The PDK used here is ASAP7 with modified .lib files: the timing, capacitance and power values were changed, while the .lef, .gds and wire RC files are unchanged. All results below are for the modified .lib, and differ from what the original PDK gives.

**config.mk**
```make
export PLATFORM = asap7
export DESIGN_NAME = instr_word_assembler_flat
export DESIGN_NICKNAME = d
export VERILOG_FILES = /design/src/rtl/mips_pkg.sv /design/src/rtl/instr_word_assembler_if.sv /design/src/rtl/instr_hold_reg.sv /design/src/rtl/instr_word_assembler.sv /design/src/flat_wrapper.sv
export SDC_FILE = /design/constraint.sdc
export NUM_CORES = 1
export LEC_CHECK = 0
export BC_NLDM_LIB_FILES = /design/modified/asap7sc7p5t_AO_RVT_FF_nldm_211120.lib /design/modified/asap7sc7p5t_INVBUF_RVT_FF_nldm_220122.lib /design/modified/asap7sc7p5t_OA_RVT_FF_nldm_211120.lib /design/modified/asap7sc7p5t_SIMPLE_RVT_FF_nldm_211120.lib /design/modified/asap7sc7p5t_SEQ_RVT_FF_nldm_220123.lib
export BUFFER_PORTS_ARGS = -buffer_cell BUFx4_ASAP7_75t_R
export CAP_MARGIN = 40
export CORE_ASPECT_RATIO = 1.75
export CORE_MARGIN = 1.2
export CORE_UTILIZATION = 56
export CORNER = BC
export DETAILED_ROUTE_END_ITERATION = 12
export PLACE_DENSITY = 0.8
export SYNTH_ARGS = -nofsm -noshare
export SYNTH_HDL_FRONTEND = slang
export SYNTH_SLANG_ARGS = --single-unit
export TNS_END_PERCENT = 100
```
**constraint.sdc**
```tcl
# times in ps, capacitances in fF
create_clock -name clk -period 320 [get_ports clk]
set_input_delay 32 -clock clk [delete_from_list [all_inputs] [get_ports clk]]
set_output_delay 32 -clock clk [all_outputs]
set_load 3 [all_outputs]
```
**src/rtl/mips_pkg.sv**
```systemverilog
// Shared constants and endian encoding for the
// instruction fetch path.
package mips_pkg;

  localparam int DATA_W_DEF = 8;
  localparam int WORD_W_DEF = 32;

  typedef enum logic {
    ENDIAN_LE = 1'b0,
    ENDIAN_BE = 1'b1
  } endian_e;

  // Maps beat number to the slot it occupies in the word.
  function automatic int slot_of(
    input int      beat,
    input int      beats,
    input endian_e order
  );
    return (order == ENDIAN_BE) ? (beats - 1 - beat) : beat;
  endfunction

endpackage

```
**src/rtl/instr_word_assembler_if.sv**
```systemverilog
// Beat-in / word-out bundle between the instruction
// memory port and the decode stage.
interface instr_word_assembler_if
  import mips_pkg::*;
#(
  parameter int DATA_W = DATA_W_DEF,
  parameter int WORD_W = WORD_W_DEF
);
  logic [DATA_W-1:0] mem_data;
  logic              mem_valid;
  logic              mem_ready;
  logic [WORD_W-1:0] instr_out;
  logic              instr_valid;
  logic              instr_ready;
  logic              busy;

  modport master (
    output mem_data, mem_valid, instr_ready,
    input  mem_ready, instr_out, instr_valid, busy
  );

  modport slave (
    input  mem_data, mem_valid, instr_ready,
    output mem_ready, instr_out, instr_valid, busy
  );
endinterface

```
**src/rtl/instr_hold_reg.sv**
```systemverilog
// One-entry output stage: holds a finished word
// until the consumer pops it.
module instr_hold_reg #(
  parameter int W = 32
) (
  input  logic         clk,
  input  logic         rst,
  input  logic         flush,
  input  logic         load,
  input  logic         pop,
  input  logic [W-1:0] data,
  output logic [W-1:0] q,
  output logic         valid
);

  // Valid flag: load wins over a same-cycle pop.
  always_ff @(posedge clk or posedge rst) begin
    if (rst)        valid <= 1'b0;
    else if (flush) valid <= 1'b0;
    else if (load)  valid <= 1'b1;
    else if (pop)   valid <= 1'b0;
  end

  // Data keeps its last value after a pop.
  always_ff @(posedge clk or posedge rst) begin
    if (rst)                q <= '0;
    else if (load && !flush) q <= data;
  end

endmodule

```
**src/rtl/instr_word_assembler.sv**
```systemverilog
// Packs consecutive memory beats into one
// instruction word for the decode stage.
module instr_word_assembler
  import mips_pkg::*;
#(
  parameter int DATA_W     = DATA_W_DEF,
  parameter int WORD_W     = WORD_W_DEF,
  parameter bit BIG_ENDIAN = 1'b0
) (
  input  logic                   clk,
  input  logic                   rst,
  input  logic                   flush,
  instr_word_assembler_if.slave  bus
);

  localparam int BEATS = WORD_W / DATA_W;
  localparam int CW    = $clog2(BEATS);
  localparam logic [CW-1:0] LAST = CW'(BEATS - 1);

  logic [CW-1:0]     cnt;
  logic [WORD_W-1:0] asm_q;
  logic [WORD_W-1:0] asm_d;
  logic              last;
  logic              accept;
  logic              hold_valid;
  int                slot;

  assign last   = (cnt == LAST);
  assign accept = bus.mem_valid && bus.mem_ready;

  // Only the closing beat waits for room in the
  // output stage; earlier beats overlap a stall.
  assign bus.mem_ready = !flush &&
    (!last || !hold_valid || bus.instr_ready);

  assign bus.busy        = (cnt != '0);
  assign bus.instr_valid = hold_valid;

  // Merge the incoming beat into its slot.
  always_comb begin
    slot  = slot_of(int'(cnt), BEATS,
                    endian_e'(BIG_ENDIAN));
    asm_d = asm_q;
    asm_d[slot*DATA_W +: DATA_W] = bus.mem_data;
  end

  // Beat counter and assembly register; stale
  // slots after a flush are overwritten later.
  always_ff @(posedge clk or posedge rst) begin
    if (rst) begin
      cnt   <= '0;
      asm_q <= '0;
    end else if (flush) begin
      cnt   <= '0;
    end else if (accept) begin
      asm_q <= asm_d;
      cnt   <= last ? '0 : cnt + 1'b1;
    end
  end

  instr_hold_reg #(
    .W (WORD_W)
  ) u_hold (
    .clk   (clk),
    .rst   (rst),
    .flush (flush),
    .load  (accept && last),
    .pop   (bus.instr_ready),
    .data  (asm_d),
    .q     (bus.instr_out),
    .valid (hold_valid)
  );

endmodule

```
**src/flat_wrapper.sv**
```systemverilog
// flat-port wrapper written by rule: the top's interface ports become plain ports
module instr_word_assembler_flat import mips_pkg::*;
#(
  parameter int DATA_W     = DATA_W_DEF,
  parameter int WORD_W     = WORD_W_DEF,
  parameter bit BIG_ENDIAN = 1'b0
)
  (clk, rst, flush, bus_mem_data, bus_mem_valid, bus_instr_ready, bus_mem_ready, bus_instr_out, bus_instr_valid, bus_busy);
  instr_word_assembler_if #(.DATA_W(DATA_W), .WORD_W(WORD_W)) bus_i ();
  input  logic clk;
  input  logic rst;
  input  logic flush;
  input wire logic [$bits(bus_i.mem_data)-1:0] bus_mem_data;
  input wire logic [$bits(bus_i.mem_valid)-1:0] bus_mem_valid;
  input wire logic [$bits(bus_i.instr_ready)-1:0] bus_instr_ready;
  output wire logic [$bits(bus_i.mem_ready)-1:0] bus_mem_ready;
  output wire logic [$bits(bus_i.instr_out)-1:0] bus_instr_out;
  output wire logic [$bits(bus_i.instr_valid)-1:0] bus_instr_valid;
  output wire logic [$bits(bus_i.busy)-1:0] bus_busy;
  assign bus_i.mem_data = bus_mem_data;
  assign bus_i.mem_valid = bus_mem_valid;
  assign bus_i.instr_ready = bus_instr_ready;
  assign bus_mem_ready = bus_i.mem_ready;
  assign bus_instr_out = bus_i.instr_out;
  assign bus_instr_valid = bus_i.instr_valid;
  assign bus_busy = bus_i.busy;
  instr_word_assembler #(.DATA_W(DATA_W), .WORD_W(WORD_W), .BIG_ENDIAN(BIG_ENDIAN)) u_core (.clk(clk), .rst(rst), .flush(flush), .bus(bus_i));
endmodule
```
**asap7_excerpts/config.mk**
```make
# Some lines of asap7/config.mk
# The design's config.mk overrides what is set with ?=.
export DONT_USE_CELLS          = *x1p*_ASAP7* *xp*_ASAP7*
export DONT_USE_CELLS          += SDF* ICG*
export PLACE_DENSITY ?= 0.60
export MIN_ROUTING_LAYER       ?= M2
export MIN_CLK_ROUTING_LAYER   ?= M4
export MAX_ROUTING_LAYER       ?= M7
```
**asap7_excerpts/tech.lef**
```lef
# Some lines of asap7/lef/asap7_tech_1x_201209.lef
LAYER M1
  TYPE ROUTING ;
  DIRECTION VERTICAL ;
  PITCH 0.036 ;
  WIDTH 0.018 ;
END M1
LAYER M2
  TYPE ROUTING ;
  DIRECTION HORIZONTAL ;
  WIDTH 0.018 ;
  PITCH 0.045 0.036 ;
END M2
LAYER M3
  TYPE ROUTING ;
  DIRECTION VERTICAL ;
  PITCH 0.036 ;
  WIDTH 0.018 ;
END M3
LAYER M4
  TYPE ROUTING ;
  DIRECTION HORIZONTAL ;
  PITCH 0.048 ;
  WIDTH 0.024 ;
END M4
LAYER M5
  TYPE ROUTING ;
  DIRECTION VERTICAL ;
  PITCH 0.048 ;
  WIDTH 0.024 ;
END M5
LAYER M6
  TYPE ROUTING ;
  DIRECTION HORIZONTAL ;
  PITCH 0.064 ;
  WIDTH 0.032 ;
END M6
LAYER M7
  TYPE ROUTING ;
  DIRECTION VERTICAL ;
  PITCH 0.064 ;
  WIDTH 0.032 ;
  TYPE ROUTING ;
  DIRECTION VERTICAL ;
END M7
# Some lines of asap7/lef/asap7sc7p5t_28_R_1x_220121a.lef
SITE asap7sc7p5t
  CLASS CORE ;
  SIZE 0.054 BY 0.270 ;
END asap7sc7p5t
```
**asap7_excerpts/setRC.tcl**
```tcl
# Some lines of asap7/setRC.tcl
# Resistance in kohm and capacitance in fF, per um of wire. Final timing uses extracted values instead.
set_layer_rc -layer M2 -resistance 4.62311E-02 -capacitance 1.84542E-01
set_layer_rc -layer M3 -resistance 3.63251E-02 -capacitance 1.53955E-01
set_layer_rc -layer M4 -resistance 2.03083E-02 -capacitance 1.89434E-01
set_layer_rc -layer M5 -resistance 1.93005E-02 -capacitance 1.71593E-01
set_layer_rc -layer M6 -resistance 1.18619E-02 -capacitance 1.76146E-01
set_layer_rc -layer M7 -resistance 1.25311E-02 -capacitance 1.47030E-01
set_wire_rc -signal -resistance 3.23151E-02 -capacitance 1.73323E-01
set_wire_rc -clock -resistance 5.13971E-02 -capacitance 1.44549E-01
```
**asap7_excerpts/modified/cells.lib**
```liberty
/* Modified .lib (not the original ASAP7 values) */
/* Excerpt of the modified library that the flow read. Cells: for some kinds of gate, the type with
   the most total area after synthesis of the first run. It also covers part of the worst setup path
   after synthesis of the first run. Delay tables are given for some arcs of that path, cut to the
   rows and columns near its slews and loads. Where several tables fit an arc's edges, the slowest
   sets its delay; tables that set no delay on this path are left out. Further tables are examples,
   with their first few index points only. Units and nominal conditions, the same in each file, are
   given once. Other cells, attributes and tables are omitted. */
/* /design/modified/asap7sc7p5t_AO_RVT_FF_nldm_211120.lib (modified) */
library (asap7sc7p5t_AO_RVT_FF_nldm_211120) {
  delay_model : table_lookup;
  capacitive_load_unit (1,ff);
  leakage_power_unit : "1pW";
  time_unit : "1ps";
  voltage_unit : "1V";
  input_threshold_pct_fall : 50;
  input_threshold_pct_rise : 50;
  nom_voltage : 0.77;
  output_threshold_pct_fall : 50;
  output_threshold_pct_rise : 50;
  slew_lower_threshold_pct_fall : 10;
  slew_lower_threshold_pct_rise : 10;
  slew_upper_threshold_pct_fall : 90;
  slew_upper_threshold_pct_rise : 90;
  lu_table_template (delay_template_7x7_x1) {
    variable_1 : input_net_transition;
    variable_2 : total_output_net_capacitance;
  }
  power_lut_template (power_template_7x7_x1) {
    variable_1 : input_transition_time;
    variable_2 : total_output_net_capacitance;
  }
  cell (AOI21x1_ASAP7_75t_R) {
    area : 0.11664;
    leakage_power () {
      value : 96.1432;
    }
    pin (Y) {
      direction : output;
      function : "(!A1 * !B) + (!A2 * !B)";
      timing () {
        related_pin : "A1";
        timing_sense : negative_unate;
        timing_type : combinational;
        cell_rise (delay_template_7x7_x1) {
          index_1 ("5, 10");
          index_2 ("0.36, 0.72");
          values ( \
            "11.6976, 13.7286", \
            "13.5404, 15.7982" \
          );
        }
      }
      internal_power () {
        related_pin : "B";
        when : "(!A1 * !A2)";
        rise_power (power_template_7x7_x1) {
          index_1 ("5, 10, 20");
          index_2 ("0.36, 0.72, 1.44");
          values ( \
            "0.380016, 0.385611, 0.391426", \
            "0.373621, 0.376725, 0.3822", \
            "0.378587, 0.379698, 0.38169" \
          );
        }
      }
    }
    pin (A1) {
      direction : input;
      capacitance : 1.153;
    }
    pin (A2) {
      direction : input;
      capacitance : 1.01349;
    }
    pin (B) {
      direction : input;
      capacitance : 1.15471;
    }
  }
}
/* /design/modified/asap7sc7p5t_INVBUF_RVT_FF_nldm_220122.lib (modified) */
library (asap7sc7p5t_INVBUF_RVT_FF_nldm_211120) {
  lu_table_template (delay_template_7x7_x1) {
    variable_1 : input_net_transition;
    variable_2 : total_output_net_capacitance;
  }
  cell (BUFx6f_ASAP7_75t_R) {
    area : 0.1458;
    leakage_power () {
      value : 500.986;
    }
    pin (Y) {
      direction : output;
      function : "A";
      timing () {
        related_pin : "A";
        timing_sense : positive_unate;
        timing_type : combinational;
        cell_fall (delay_template_7x7_x1) {
          index_1 ("5, 10, 20");
          index_2 ("5.76, 11.52, 23.04");
          values ( \
            "20.7371, 25.0126, 32.5971", \
            "23.3752, 27.6822, 35.2515", \
            "28.2121, 32.4402, 40.0053" \
          );
        }
      }
    }
    pin (A) {
      direction : input;
      capacitance : 1.65312;
    }
  }
  cell (INVx1_ASAP7_75t_R) {
    area : 0.04374;
    leakage_power () {
      value : 61.3185;
    }
    pin (Y) {
      direction : output;
      function : "!A";
    }
    pin (A) {
      direction : input;
      capacitance : 0.560647;
    }
  }
  cell (INVx3_ASAP7_75t_R) {
    area : 0.0729;
    pin (Y) {
      direction : output;
      function : "!A";
      timing () {
        related_pin : "A";
        timing_sense : negative_unate;
        timing_type : combinational;
        cell_fall (delay_template_7x7_x1) {
          index_1 ("20, 40, 80, 160");
          index_2 ("2.88, 5.76");
          values ( \
            "12.1908, 17.1227", \
            "15.3574, 21.9969", \
            "19.2046, 28.0951", \
            "23.4362, 35.1944" \
          );
        }
      }
    }
    pin (A) {
      direction : input;
      capacitance : 1.60675;
    }
  }
}
/* /design/modified/asap7sc7p5t_OA_RVT_FF_nldm_211120.lib (modified) */
library (asap7sc7p5t_OA_RVT_FF_nldm_211120) {
  lu_table_template (delay_template_7x7_x1) {
    variable_1 : input_net_transition;
    variable_2 : total_output_net_capacitance;
  }
  cell (OA21x2_ASAP7_75t_R) {
    area : 0.10206;
    leakage_power () {
      value : 234.418;
    }
    pin (Y) {
      direction : output;
      function : "(A1 * B) + (A2 * B)";
      timing () {
        related_pin : "B";
        timing_sense : positive_unate;
        timing_type : combinational;
        when : "(A1 * !A2)";
        cell_rise (delay_template_7x7_x1) {
          index_1 ("10, 20");
          index_2 ("1.44, 2.88");
          values ( \
            "34.106, 39.1791", \
            "37.6739, 42.7398" \
          );
        }
      }
    }
    pin (A1) {
      direction : input;
      capacitance : 0.507053;
    }
    pin (A2) {
      direction : input;
      capacitance : 0.531762;
    }
    pin (B) {
      direction : input;
      capacitance : 0.521783;
    }
  }
}
/* /design/modified/asap7sc7p5t_SIMPLE_RVT_FF_nldm_211120.lib (modified) */
library (asap7sc7p5t_SIMPLE_RVT_FF_nldm_250407) {
  lu_table_template (delay_template_7x7) {
    variable_1 : input_net_transition;
    variable_2 : total_output_net_capacitance;
  }
  power_lut_template (power_template_7x7) {
    variable_1 : input_transition_time;
    variable_2 : total_output_net_capacitance;
  }
  cell (AND5x1_ASAP7_75t_R) {
    area : 0.11664;
    cell_leakage_power : 68.2757;
    leakage_power () {
      value : 68.2757;
    }
    pin (Y) {
      direction : output;
      function : "(A * B * C * D * E)";
      timing () {
        related_pin : "A";
        timing_sense : positive_unate;
        timing_type : combinational;
        cell_rise (delay_template_7x7) {
          index_1 ("5, 10");
          index_2 ("5.76, 11.52, 23.04");
          values ( \
            "51.0697, 72.1013, 112.328", \
            "52.59, 73.6066, 113.852" \
          );
        }
      }
    }
    pin (A) {
      direction : input;
      capacitance : 0.531834;
    }
    pin (B) {
      direction : input;
      capacitance : 0.489777;
    }
    pin (C) {
      direction : input;
      capacitance : 0.488448;
    }
    pin (D) {
      direction : input;
      capacitance : 0.488146;
    }
    pin (E) {
      direction : input;
      capacitance : 0.526781;
    }
  }
  cell (NAND2x1_ASAP7_75t_R) {
    area : 0.08748;
    cell_leakage_power : 124.869;
    leakage_power () {
      value : 124.869;
    }
    pin (Y) {
      direction : output;
      function : "(!A) + (!B)";
      timing () {
        related_pin : "B";
        timing_sense : negative_unate;
        timing_type : combinational;
        cell_rise (delay_template_7x7) {
          index_1 ("10, 20");
          index_2 ("0.72, 1.44, 2.88");
          values ( \
            "8.35014, 10.6105, 14.8625", \
            "10.7494, 13.7388, 18.4733" \
          );
        }
      }
      internal_power () {
        related_pin : "B";
        rise_power (power_template_7x7) {
          index_1 ("5, 10");
          index_2 ("0.72, 1.44");
          values ( \
            "0.274532, 0.300152", \
            "0.250389, 0.272617" \
          );
        }
      }
    }
    pin (A) {
      direction : input;
      capacitance : 1.1653;
    }
    pin (B) {
      direction : input;
      capacitance : 1.16699;
    }
  }
  cell (NOR2x1_ASAP7_75t_R) {
    area : 0.08748;
    cell_leakage_power : 75.2316;
    leakage_power () {
      value : 75.2316;
    }
    pin (Y) {
      direction : output;
      function : "(!A * !B)";
      timing () {
        related_pin : "A";
        timing_sense : negative_unate;
        timing_type : combinational;
        cell_rise (delay_template_7x7) {
          index_1 ("5, 10, 20");
          index_2 ("0.72, 1.44, 2.88");
          values ( \
            "9.19834, 11.7593, 16.7682", \
            "10.8506, 13.4933, 18.5272", \
            "12.9791, 16.13, 21.7235" \
          );
        }
      }
    }
    pin (A) {
      direction : input;
      capacitance : 0.980496;
    }
    pin (B) {
      direction : input;
      capacitance : 0.993771;
    }
  }
  cell (OR4x1_ASAP7_75t_R) {
    area : 0.10206;
    cell_leakage_power : 104.484;
    leakage_power () {
      value : 104.484;
    }
    pin (Y) {
      direction : output;
      function : "(A) + (B) + (C) + (D)";
      timing () {
        related_pin : "A";
        timing_sense : positive_unate;
        timing_type : combinational;
        cell_fall (delay_template_7x7) {
          index_1 ("10, 20, 40");
          index_2 ("1.44, 2.88, 5.76");
          values ( \
            "28.447, 33.6625, 42.4528", \
            "31.4336, 36.6439, 45.4414", \
            "36.9597, 42.2636, 51.1605" \
          );
        }
      }
    }
    pin (A) {
      direction : input;
      capacitance : 0.7489;
    }
    pin (B) {
      direction : input;
      capacitance : 0.699555;
    }
    pin (C) {
      direction : input;
      capacitance : 0.698061;
    }
    pin (D) {
      direction : input;
      capacitance : 0.718705;
    }
  }
  cell (TIEHIx1_ASAP7_75t_R) {
    area : 0.04374;
    cell_leakage_power : 1.1416;
    leakage_power () {
      value : 1.1416;
    }
    pin (H) {
      direction : output;
      function : "1";
    }
  }
}
/* /design/modified/asap7sc7p5t_SEQ_RVT_FF_nldm_220123.lib (modified) */
library (asap7sc7p5t_SEQ_RVT_FF_nldm_220123) {
  lu_table_template (delay_template_7x7) {
    variable_1 : input_net_transition;
    variable_2 : total_output_net_capacitance;
  }
  power_lut_template (passive_power_template_7x1) {
    variable_1 : input_transition_time;
  }
  cell (DFFASRHQNx1_ASAP7_75t_R) {
    area : 0.37908;
    leakage_power () {
      value : 276.473;
    }
    pin (QN) {
      direction : output;
      function : "IQN";
      timing () {
        related_pin : "CLK";
        timing_sense : non_unate;
        timing_type : rising_edge;
        cell_rise (delay_template_7x7) {
          index_1 ("5, 10");
          index_2 ("5.76, 11.52, 23.04");
          values ( \
            "69.9793, 90.558, 129.037", \
            "71.8868, 92.5118, 130.909" \
          );
        }
      }
    }
    pin (CLK) {
      direction : input;
      capacitance : 0.412585;
      internal_power () {
        when : "(!D * !RESETN * !SETN * !QN)";
        rise_power (passive_power_template_7x1) {
          index_1 ("5, 10");
          values ( \
            "0.22746, 0.224169" \
          );
        }
      }
    }
    pin (D) {
      direction : input;
      capacitance : 0.511212;
    }
    pin (RESETN) {
      direction : input;
      capacitance : 0.658385;
    }
    pin (SETN) {
      direction : input;
      capacitance : 0.954857;
    }
    ff (IQN,IQNN) {
      clear : "!SETN";
      clocked_on : "CLK";
      next_state : "!D";
      preset : "!RESETN";
    }
  }
}
```
The following results are with the modified .lib, not the original.
; The excerpt's cells in the synthesized netlist of the first run
[synth_cell_usage]
columns = cell_type, n, total_area_um2
row1 = DFFASRHQNx1, 59, 22.366
row2 = AOI21x1, 25, 2.916
row3 = NAND2x1, 33, 2.887
row4 = AND5x1, 24, 2.799
row5 = OA21x2, 24, 2.449
row6 = INVx1, 35, 1.531
row7 = BUFx6f, 6, 0.875
row8 = OR4x1, 2, 0.204
row9 = NOR2x1, 2, 0.175
row10 = INVx3, 2, 0.146
row11 = TIEHIx1, 1, 0.044
row12 = other types (15), 33, 3.499
row13 = all cells, 246, 39.891

; Worst setup path after synthesis of the first run, arc by arc
; No wires, ideal clock.
[synth_path_start]
path_kind = reg-to-reg
launch_clock_arrival_ps = 0.0
[synth_path_arcs]
columns = cell_type, arc, edge_in_out, input_transition_ps, fanout, load_cap_fF, arc_delay_ps, t_out_ps
row1 = DFFASRHQNx1, CLK->QN, rise->rise, 0.0, 7, 6.30, 70.0, 70.0
row2 = INVx3, A->Y, rise->fall, 58.6, 7, 4.30, 20.9, 90.9
row3 = OR4x1, A->Y, fall->fall, 27.4, 1, 1.65, 34.2, 125.2
row4 = BUFx6f, A->Y, fall->fall, 17.3, 8, 11.39, 31.1, 156.3
row5 = BUFx12f, A->Y, fall->fall, 20.7, 10, 6.59, 26.9, 183.2
row6 = NAND2x1, B->Y, fall->rise, 11.4, 1, 0.52, 8.0, 191.2
row7 = OA21x2, B->Y, rise->rise, 13.7, 1, 0.51, 32.1, 223.4
[synth_capture]
arrival_time_ps = 223.4
required_ps = 301.1
slack_ps = 77.7

The following results are with the modified .lib, not the original.
==> results.toml, run 1 <==
[run_status]
outcome = "finished clean"

[routing]
routedWlPerCell_um = 1.617
ant_nets = 0
drt-m2-wl_um = 218
dr_wl_m4_um = 72
via_per_inst = 5.879
drt_iter0_drc = 52
drc_errors = 0
wirelength_um = 710
wl_m3_um = 384
first_pass_iters = 3
vias = 2581

[synthesis]
netlist_area_sq_um = 39.89
ys_warn_count = 1
ys_ff_latch = 59
synth.distinct_cells = 26
syn_inst = 246
ys_seq_area_frac = 0.5607
avgSynthCellArea_sq_um = 0.1622

[setup_path]
r2r-end = "u_core.cnt[0]$_DFFE_PP0P_"
cp-start-kind = "flip-flop"
critPathBufInv = 1
r2r_cells = 4
cp_max_fo = 7
path_delay_family = "flip-flops"
reg2reg_slack_ps = 60
worstPathCellList = "NOR2x1 > AOI21x1 > BUFx4"
max_stage_delay_ps = 80
crit_type = "flip-flop to output port"
cp.required_ps = 288
crit_arrival_ps = 247
critPathSlowestCell = "DFFASRHQNx1"
cp-end-kind = "output port"
regToRegStartpoint = "u_core.cnt[0]$_DFFE_PP0P_"

[die]
rows = 40
fp.dieH_um = 13.57
initial_utilization = 0.5846
io_pins = 48
dieArea_sq_um = 119.1
core_sq_um = 68.23
dieWidth_um = 8.780

[timing]
finalHoldViolCount = 0
finalSetupTns_ps = 0
period_minus_slack_ps = 279.0
finalCritPeriodShare = 0.8719
max-slew-margin-rel = 0.3007
setup_viol = 0
slew_viol_final = 0
max_freq_ghz = 3.584
rsz0062_at_grt = "no"
skew_ps = 3.679
holdWs_ps = 7.842
worst_pin_slew_ps = 223.8

[cts]
clk_latency_ps = 75
cts_buffers = 9
htreeDepth = 3
clk_pin_slew_worst_paths_ps = 20
cts_tree = "done"
cts-root-buf = "BUFx4"
cts_hold_buf = 9
cts-resized-gates = 0
post_cts.repair.setup_buffers = 0
cts_max_path_buffers = 2
clock_sinks = 59

[grt]
grt_pass1_vias = 2425
grt_max_degree = 60
gr-usage-all-layers = 0.07974
grt_first_pass_wirelength_um = 1186
grt_overflow = 0

[min_path]
min_to = "u_core.cnt[0]$_DFFE_PP0P_"
whs_path_depth = 3
hold_path_class = "input port to flip-flop"
min_from = "flush"

[place]
dp_hpwl_um = 510.8
place.port_buffers = 47
place_congestion = 0.4957

[power_and_ir_drop]
powerDensity_nw_per_um2 = 13490
vdd.ir_drop.worst_uv = 3093
p_leak_nw = 43.60

[finish]
nNetsFinal = 368
layout_common_cells = "59 x DFFASRHQNx1, 59 x TIEHIx1, 56 x BUFx4"
drive_gt1_frac = 0.2953
areaGrowthSynthToFinish_pct = 24.74
antenna_cells = 0

[job]
cap_violations = 0
[worst max-delay path by stage]
stage                                    from                           to  cells past startpoint
floorplan           u_core.cnt[1]$_DFFE_PP0P_  u_core.asm_q[8]$_DFFE_PP0P_                      6
global placement    u_core.cnt[0]$_DFFE_PP0P_    u_core.cnt[0]$_DFFE_PP0P_                      4
detailed placement  u_core.cnt[0]$_DFFE_PP0P_    u_core.cnt[0]$_DFFE_PP0P_                      4
CTS                 u_core.cnt[1]$_DFFE_PP0P_                bus_mem_ready                      3
global route        u_core.cnt[1]$_DFFE_PP0P_                bus_mem_ready                      3
finish              u_core.cnt[1]$_DFFE_PP0P_                bus_mem_ready                      3
[flip-flops by register name, indices dropped and copies added (netlist names)]
name                 count
u_core.u_hold.valid      1
u_core.u_hold.q         32
u_core.asm_q            24
u_core.cnt               2
[stage by stage]
step / utilization / cells / setup slack, ps / area, sq um / power (W)
finish: 0.7293 / 439 / 40.99 / 49.76 / 0.0006712
global route: 0.7293 / 439 / 31.85 / 49.76 / 0.0006969
CTS: 0.7293 / 439 / 39.70 / 49.76 / 0.0006741
detailed placement: 0.6977 / 415 / 60.38 / 47.60 / 0.0004883
global placement: 0.6977 / 415 / 66.01 / 47.60 / 0.0004850
floorplan: - / 304 / 77.70 / 42.43 / 0.0004153
[layout make-up]
cell class / instances / area (sq um)
Inverter: 38 / 1.779
Timing Repair Buffer: 59 / 5.715
Tap cell: 80 / 2.333
Tie cell: 59 / 2.581
Clock inverter: 2 / 0.08748
Multi-Input combinational cell: 129 / 13.49
Sequential cell: 59 / 22.37
Fill cell: 369 / 18.47
Clock buffer: 13 / 1.414
[layer usage]
layer | up-vias | share of wire | track usage
M7 | - | 0 | 0
M6 | 0 | 0 | 0
M5 | 0 | 0.046 | 0.04156
M4 | 39 | 0.10 | 0.02581
M3 | 149 | 0.54 | 0.1683
M2 | 1406 | 0.31 | 0.1561
M1 | 987 | - | -
[cells in the mapped netlist]
cell | number | area, sq um
OR3x1 | 1 | 0.08748
NOR2x1 | 2 | 0.1750
OA211x2 | 1 | 0.1166
AND5x1 | 24 | 2.799
AND4x2 | 1 | 0.1166
BUFx6f | 6 | 0.8748
AND3x1 | 1 | 0.08748
INVx1 | 35 | 1.531
BUFx12f | 2 | 0.5249
AND2x2 | 2 | 0.1750
OAI21x1 | 7 | 0.8165
OR5x1 | 1 | 0.1166
AO21x1 | 2 | 0.1750
OR3x2 | 1 | 0.1021
INVx4 | 1 | 0.08748
BUFx3 | 2 | 0.1750
INVx3 | 2 | 0.1458
OR4x1 | 2 | 0.2041
OA21x2 | 24 | 2.449
OR2x2 | 1 | 0.08748
TIEHIx1 | 1 | 0.04374
AOI211x1 | 1 | 0.1750
NAND2x1 | 33 | 2.887
DFFASRHQNx1 | 59 | 22.37
BUFx2 | 9 | 0.6561
AOI21x1 | 25 | 2.916
[power by group]
group / total [W] / leakage (nW) / internal [W] / switching, W
clock network: 0.000187 / 2.17 / 0.000101 / 0.0000856
registers: 0.000280 / 10.7 / 0.000234 / 0.0000462
logic: 0.000204 / 30.7 / 0.000110 / 0.0000941
[worst register-to-register path, stage delays in order, from the launching register on]
cell and delay, ps:
DFFASRHQNx1 80, INVx4 14, BUFx3 44, OA211x2 83, AOI211x1 24
[cell families after synthesis]
group / Yosys count / synth area share
other: 1 / 0.001096
buffers and inverters: 57 / 0.1001
AND/OR/NAND/NOR: 69 / 0.1714
AO/OA/AOI/OAI: 60 / 0.1667
flip-flops: 59 / 0.5607
Note: power is estimated with default switching activity, not from simulation.
==> run 2, diff against run 1 <==
Settings changed: ABC_AREA set to 1, PLACE_DENSITY 0.8 to 0.78.
The following results are with the modified .lib, not the original.
==> run 2 against run 1 <==
Against the previous run: sequential cell count is 8 higher; die area is 32% higher; register-to-register slack worse by 21 ps; setup slack worse by 26 ps; clock power is 13% lower; maximum frequency is 8.6% lower; critical endpoint is now bus_busy; sequential power is 16% lower; sequential share of layout area is 7.3 points lower; core utilization is 3.6 points lower; synthesized cell count is 80% higher; final area is 35% higher.
==> results.toml, run 2 <==
[place]
place_congestion = 0.5692
place_ws_ps = 49.14
dp_hpwl_um = 700.3
place.port_buffers = 47

[synthesis]
synth_common_cells = "236 x NAND2x1, 79 x INVx1, 67 x DFFASRHQNx1"
ys_ff_latch = 67
synthArstFlopShare = 1.000
synthFlopType = "DFFASRHQNx1"
synth.distinct_cells = 18
avgSynthCellArea_sq_um = 0.1273
netlist_area_sq_um = 56.51
syn_inst = 444
yosysMostFrequentCell = "NAND2x1"
ys_seq_area_frac = 0.4494
ys_warn_count = 1
synth_top_cell_area_share = 0.4494
synth_top_cell_by_area = "DFFASRHQNx1"
synthTopCellsByArea = "DFFASRHQNx1 45%, NAND2x1 37%, OAI21x1 6.6%"

[cts]
cts_tree = "done"
cts-root-buf = "BUFx4"
cts_buffers = 9
htreeDepth = 3
post_cts.repair.setup_buffers = 0
clock_sinks = 67
clk_pin_slew_worst_paths_ps = 22
cts_max_path_buffers = 2
clk_latency_ps = 76

[finish]
nNetsFinal = 573
areaGrowthSynthToFinish_pct = 19.30
fillers = 538
antenna_cells = 0
top_regs = "u_core.asm_q (32), u_core.u_hold.q (32), u_core.cnt (2)"
final_common_cell = "NAND2x1"
layout_common_cells = "235 x NAND2x1, 81 x INVx1, 67 x DFFASRHQNx1, 67 x TIEHIx1, 56 x BUFx4"
drive_gt1_frac = 0.1352

[job]
cap_violations = 0

[routing]
first_pass_iters = 4
drt_iter0_drc = 31
drc_errors = 0
wirelength_um = 978
ant_nets = 0
vias = 3634
via_per_inst = 5.523
routedWlPerCell_um = 1.486

[grt]
grt_max_degree = 35
grt_pass1_vias = 3587
grt_overflow = 0
gr-usage-all-layers = 0.08209
grt_first_pass_wirelength_um = 1644

[timing]
skew_ps = 3.719
finalHoldViolCount = 0
max_freq_ghz = 3.277
finalSetupTns_ps = 0
fin_ws_ps = 14.82
finalCritPeriodShare = 0.9537
rsz0062_at_grt = "no"
period_minus_slack_ps = 305.2
max-slew-margin-rel = 0.5428
slew_viol_final = 0
worst_pin_slew_ps = 146.3
setup_viol = 0

[die]
fp.dieH_um = 15.69
initial_utilization = 0.5809
io_pins = 48
dieWidth_um = 9.993
dieArea_sq_um = 156.8
core_sq_um = 97.28
rows = 48

[run_status]
outcome = "finished clean"

[setup_path]
startpoint = "u_core.cnt[0]$_DFFE_PP0P_"
cp_max_fo = 17
regToRegStartpoint = "u_core.cnt[0]$_DFFE_PP0P_"
cp-end-kind = "output port"
r2r_cells = 6
r2r-end = "u_core.asm_q[7]$_DFFE_PP0P_"
crit_end = "bus_busy"
crit_type = "flip-flop to output port"
cp.required_ps = 288
cp-start-kind = "flip-flop"
crit_arrival_ps = 273
reg2reg_slack_ps = 39

[power_and_ir_drop]
p_leak_nw = 57.30
vdd.ir_drop.worst_uv = 2507
powerDensity_nw_per_um2 = 11120

[min_path]
hold_path_class = "input port to flip-flop"
whs_path_depth = 4
==> run 2: cell type report <==
type,instances,area [sq um],share of cell area
multi-input cells,276,25.65,0.3804
clock buffers,10,1.006,0.01492
clock inverters,3,0.1312,0.001946
flip-flops and latches,67,25.40,0.3767
repair buffers,57,5.817,0.08629
inverters,82,3.689,0.05471
well taps,96,2.799,0.04152
tie cells,67,2.931,0.04347
==> run 2: where the power goes <==
group          leakage [nW]  total (W)  switching, W  internal (W)
Combinational          45.5   0.000352      0.000217      0.000134
Clock                  1.53   0.000163     0.0000907     0.0000725
Sequential             10.3   0.000235     0.0000217      0.000213
Total                  57.3   0.000750      0.000330      0.000420
==> run 2: timing repair <==
| action | 4_1_cts | 5_1_grt |
|---|---|---|
| hold buffers | 2 | 0 |
| endpoints found under the hold margin | 31 | 0 |
| endpoints found under the setup margin | 1 | 0 |
| resized for setup | 1 | 0 |
==> run 2: worst min-delay path by stage <==
stage | start | to | slack, ps
2_1_floorplan | bus_instr_ready | u_core.u_hold.valid$_DFFE_PP0P_ | 49
3_3_place_gp | u_core.u_hold.q[19]$_DFFE_PP0P_ | u_core.u_hold.q[19]$_DFFE_PP0P_ | 64
3_5_place_dp | u_core.u_hold.q[20]$_DFFE_PP0P_ | u_core.u_hold.q[20]$_DFFE_PP0P_ | 64
4_1_cts | bus_mem_valid | u_core.asm_q[25]$_DFFE_PP0P_ | 1
5_1_grt | bus_mem_valid | u_core.asm_q[25]$_DFFE_PP0P_ | 0.09
6_report | bus_mem_valid | u_core.asm_q[28]$_DFFE_PP0P_ | 3
==> run 2: routing by layer <==
layer,vias to the layer above,track usage,wire [um],share of wire
M4,34,0.02469,77,0.079
M3,182,0.1721,512,0.52
M7,-,0,0,0
M6,0,0,0,0
M1,1434,-,-,-
M2,1984,0.1762,356,0.36
M5,0,0.02594,32,0.033
==> run 2: kinds of logic (layout without fill, tap and decap cells) <==
kind of cell           count (synthesis)  count (layout)  synth area share
AO/OA/AOI/OAI                         32              32           0.06605
buffers and inverters                100             152           0.09727
flip-flops                            67              67            0.4494
other                                  1              67         0.0007740
AND/OR/NAND/NOR                      244             244            0.3865
==> run 2: worst max-delay path, stage by stage, from the launching register on <==
cell and delay, ps:
DFFASRHQNx1 84, NAND2x2 53, BUFx4 55
==> run 2: per-stage QoR <==
stage           power, W  utilization  hold WS [ps]  area, sq um  cells
2_1_floorplan  0.0005169            -         49.23        59.40    510
3_3_place_gp   0.0005868       0.6793         64.11        66.08    643
3_5_place_dp   0.0005913       0.6793         64.05        66.08    643
4_1_cts        0.0007560       0.6930         1.204        67.42    658
5_1_grt        0.0007861       0.6930       0.08577        67.42    658
6_report       0.0007497       0.6930         3.052        67.42    658
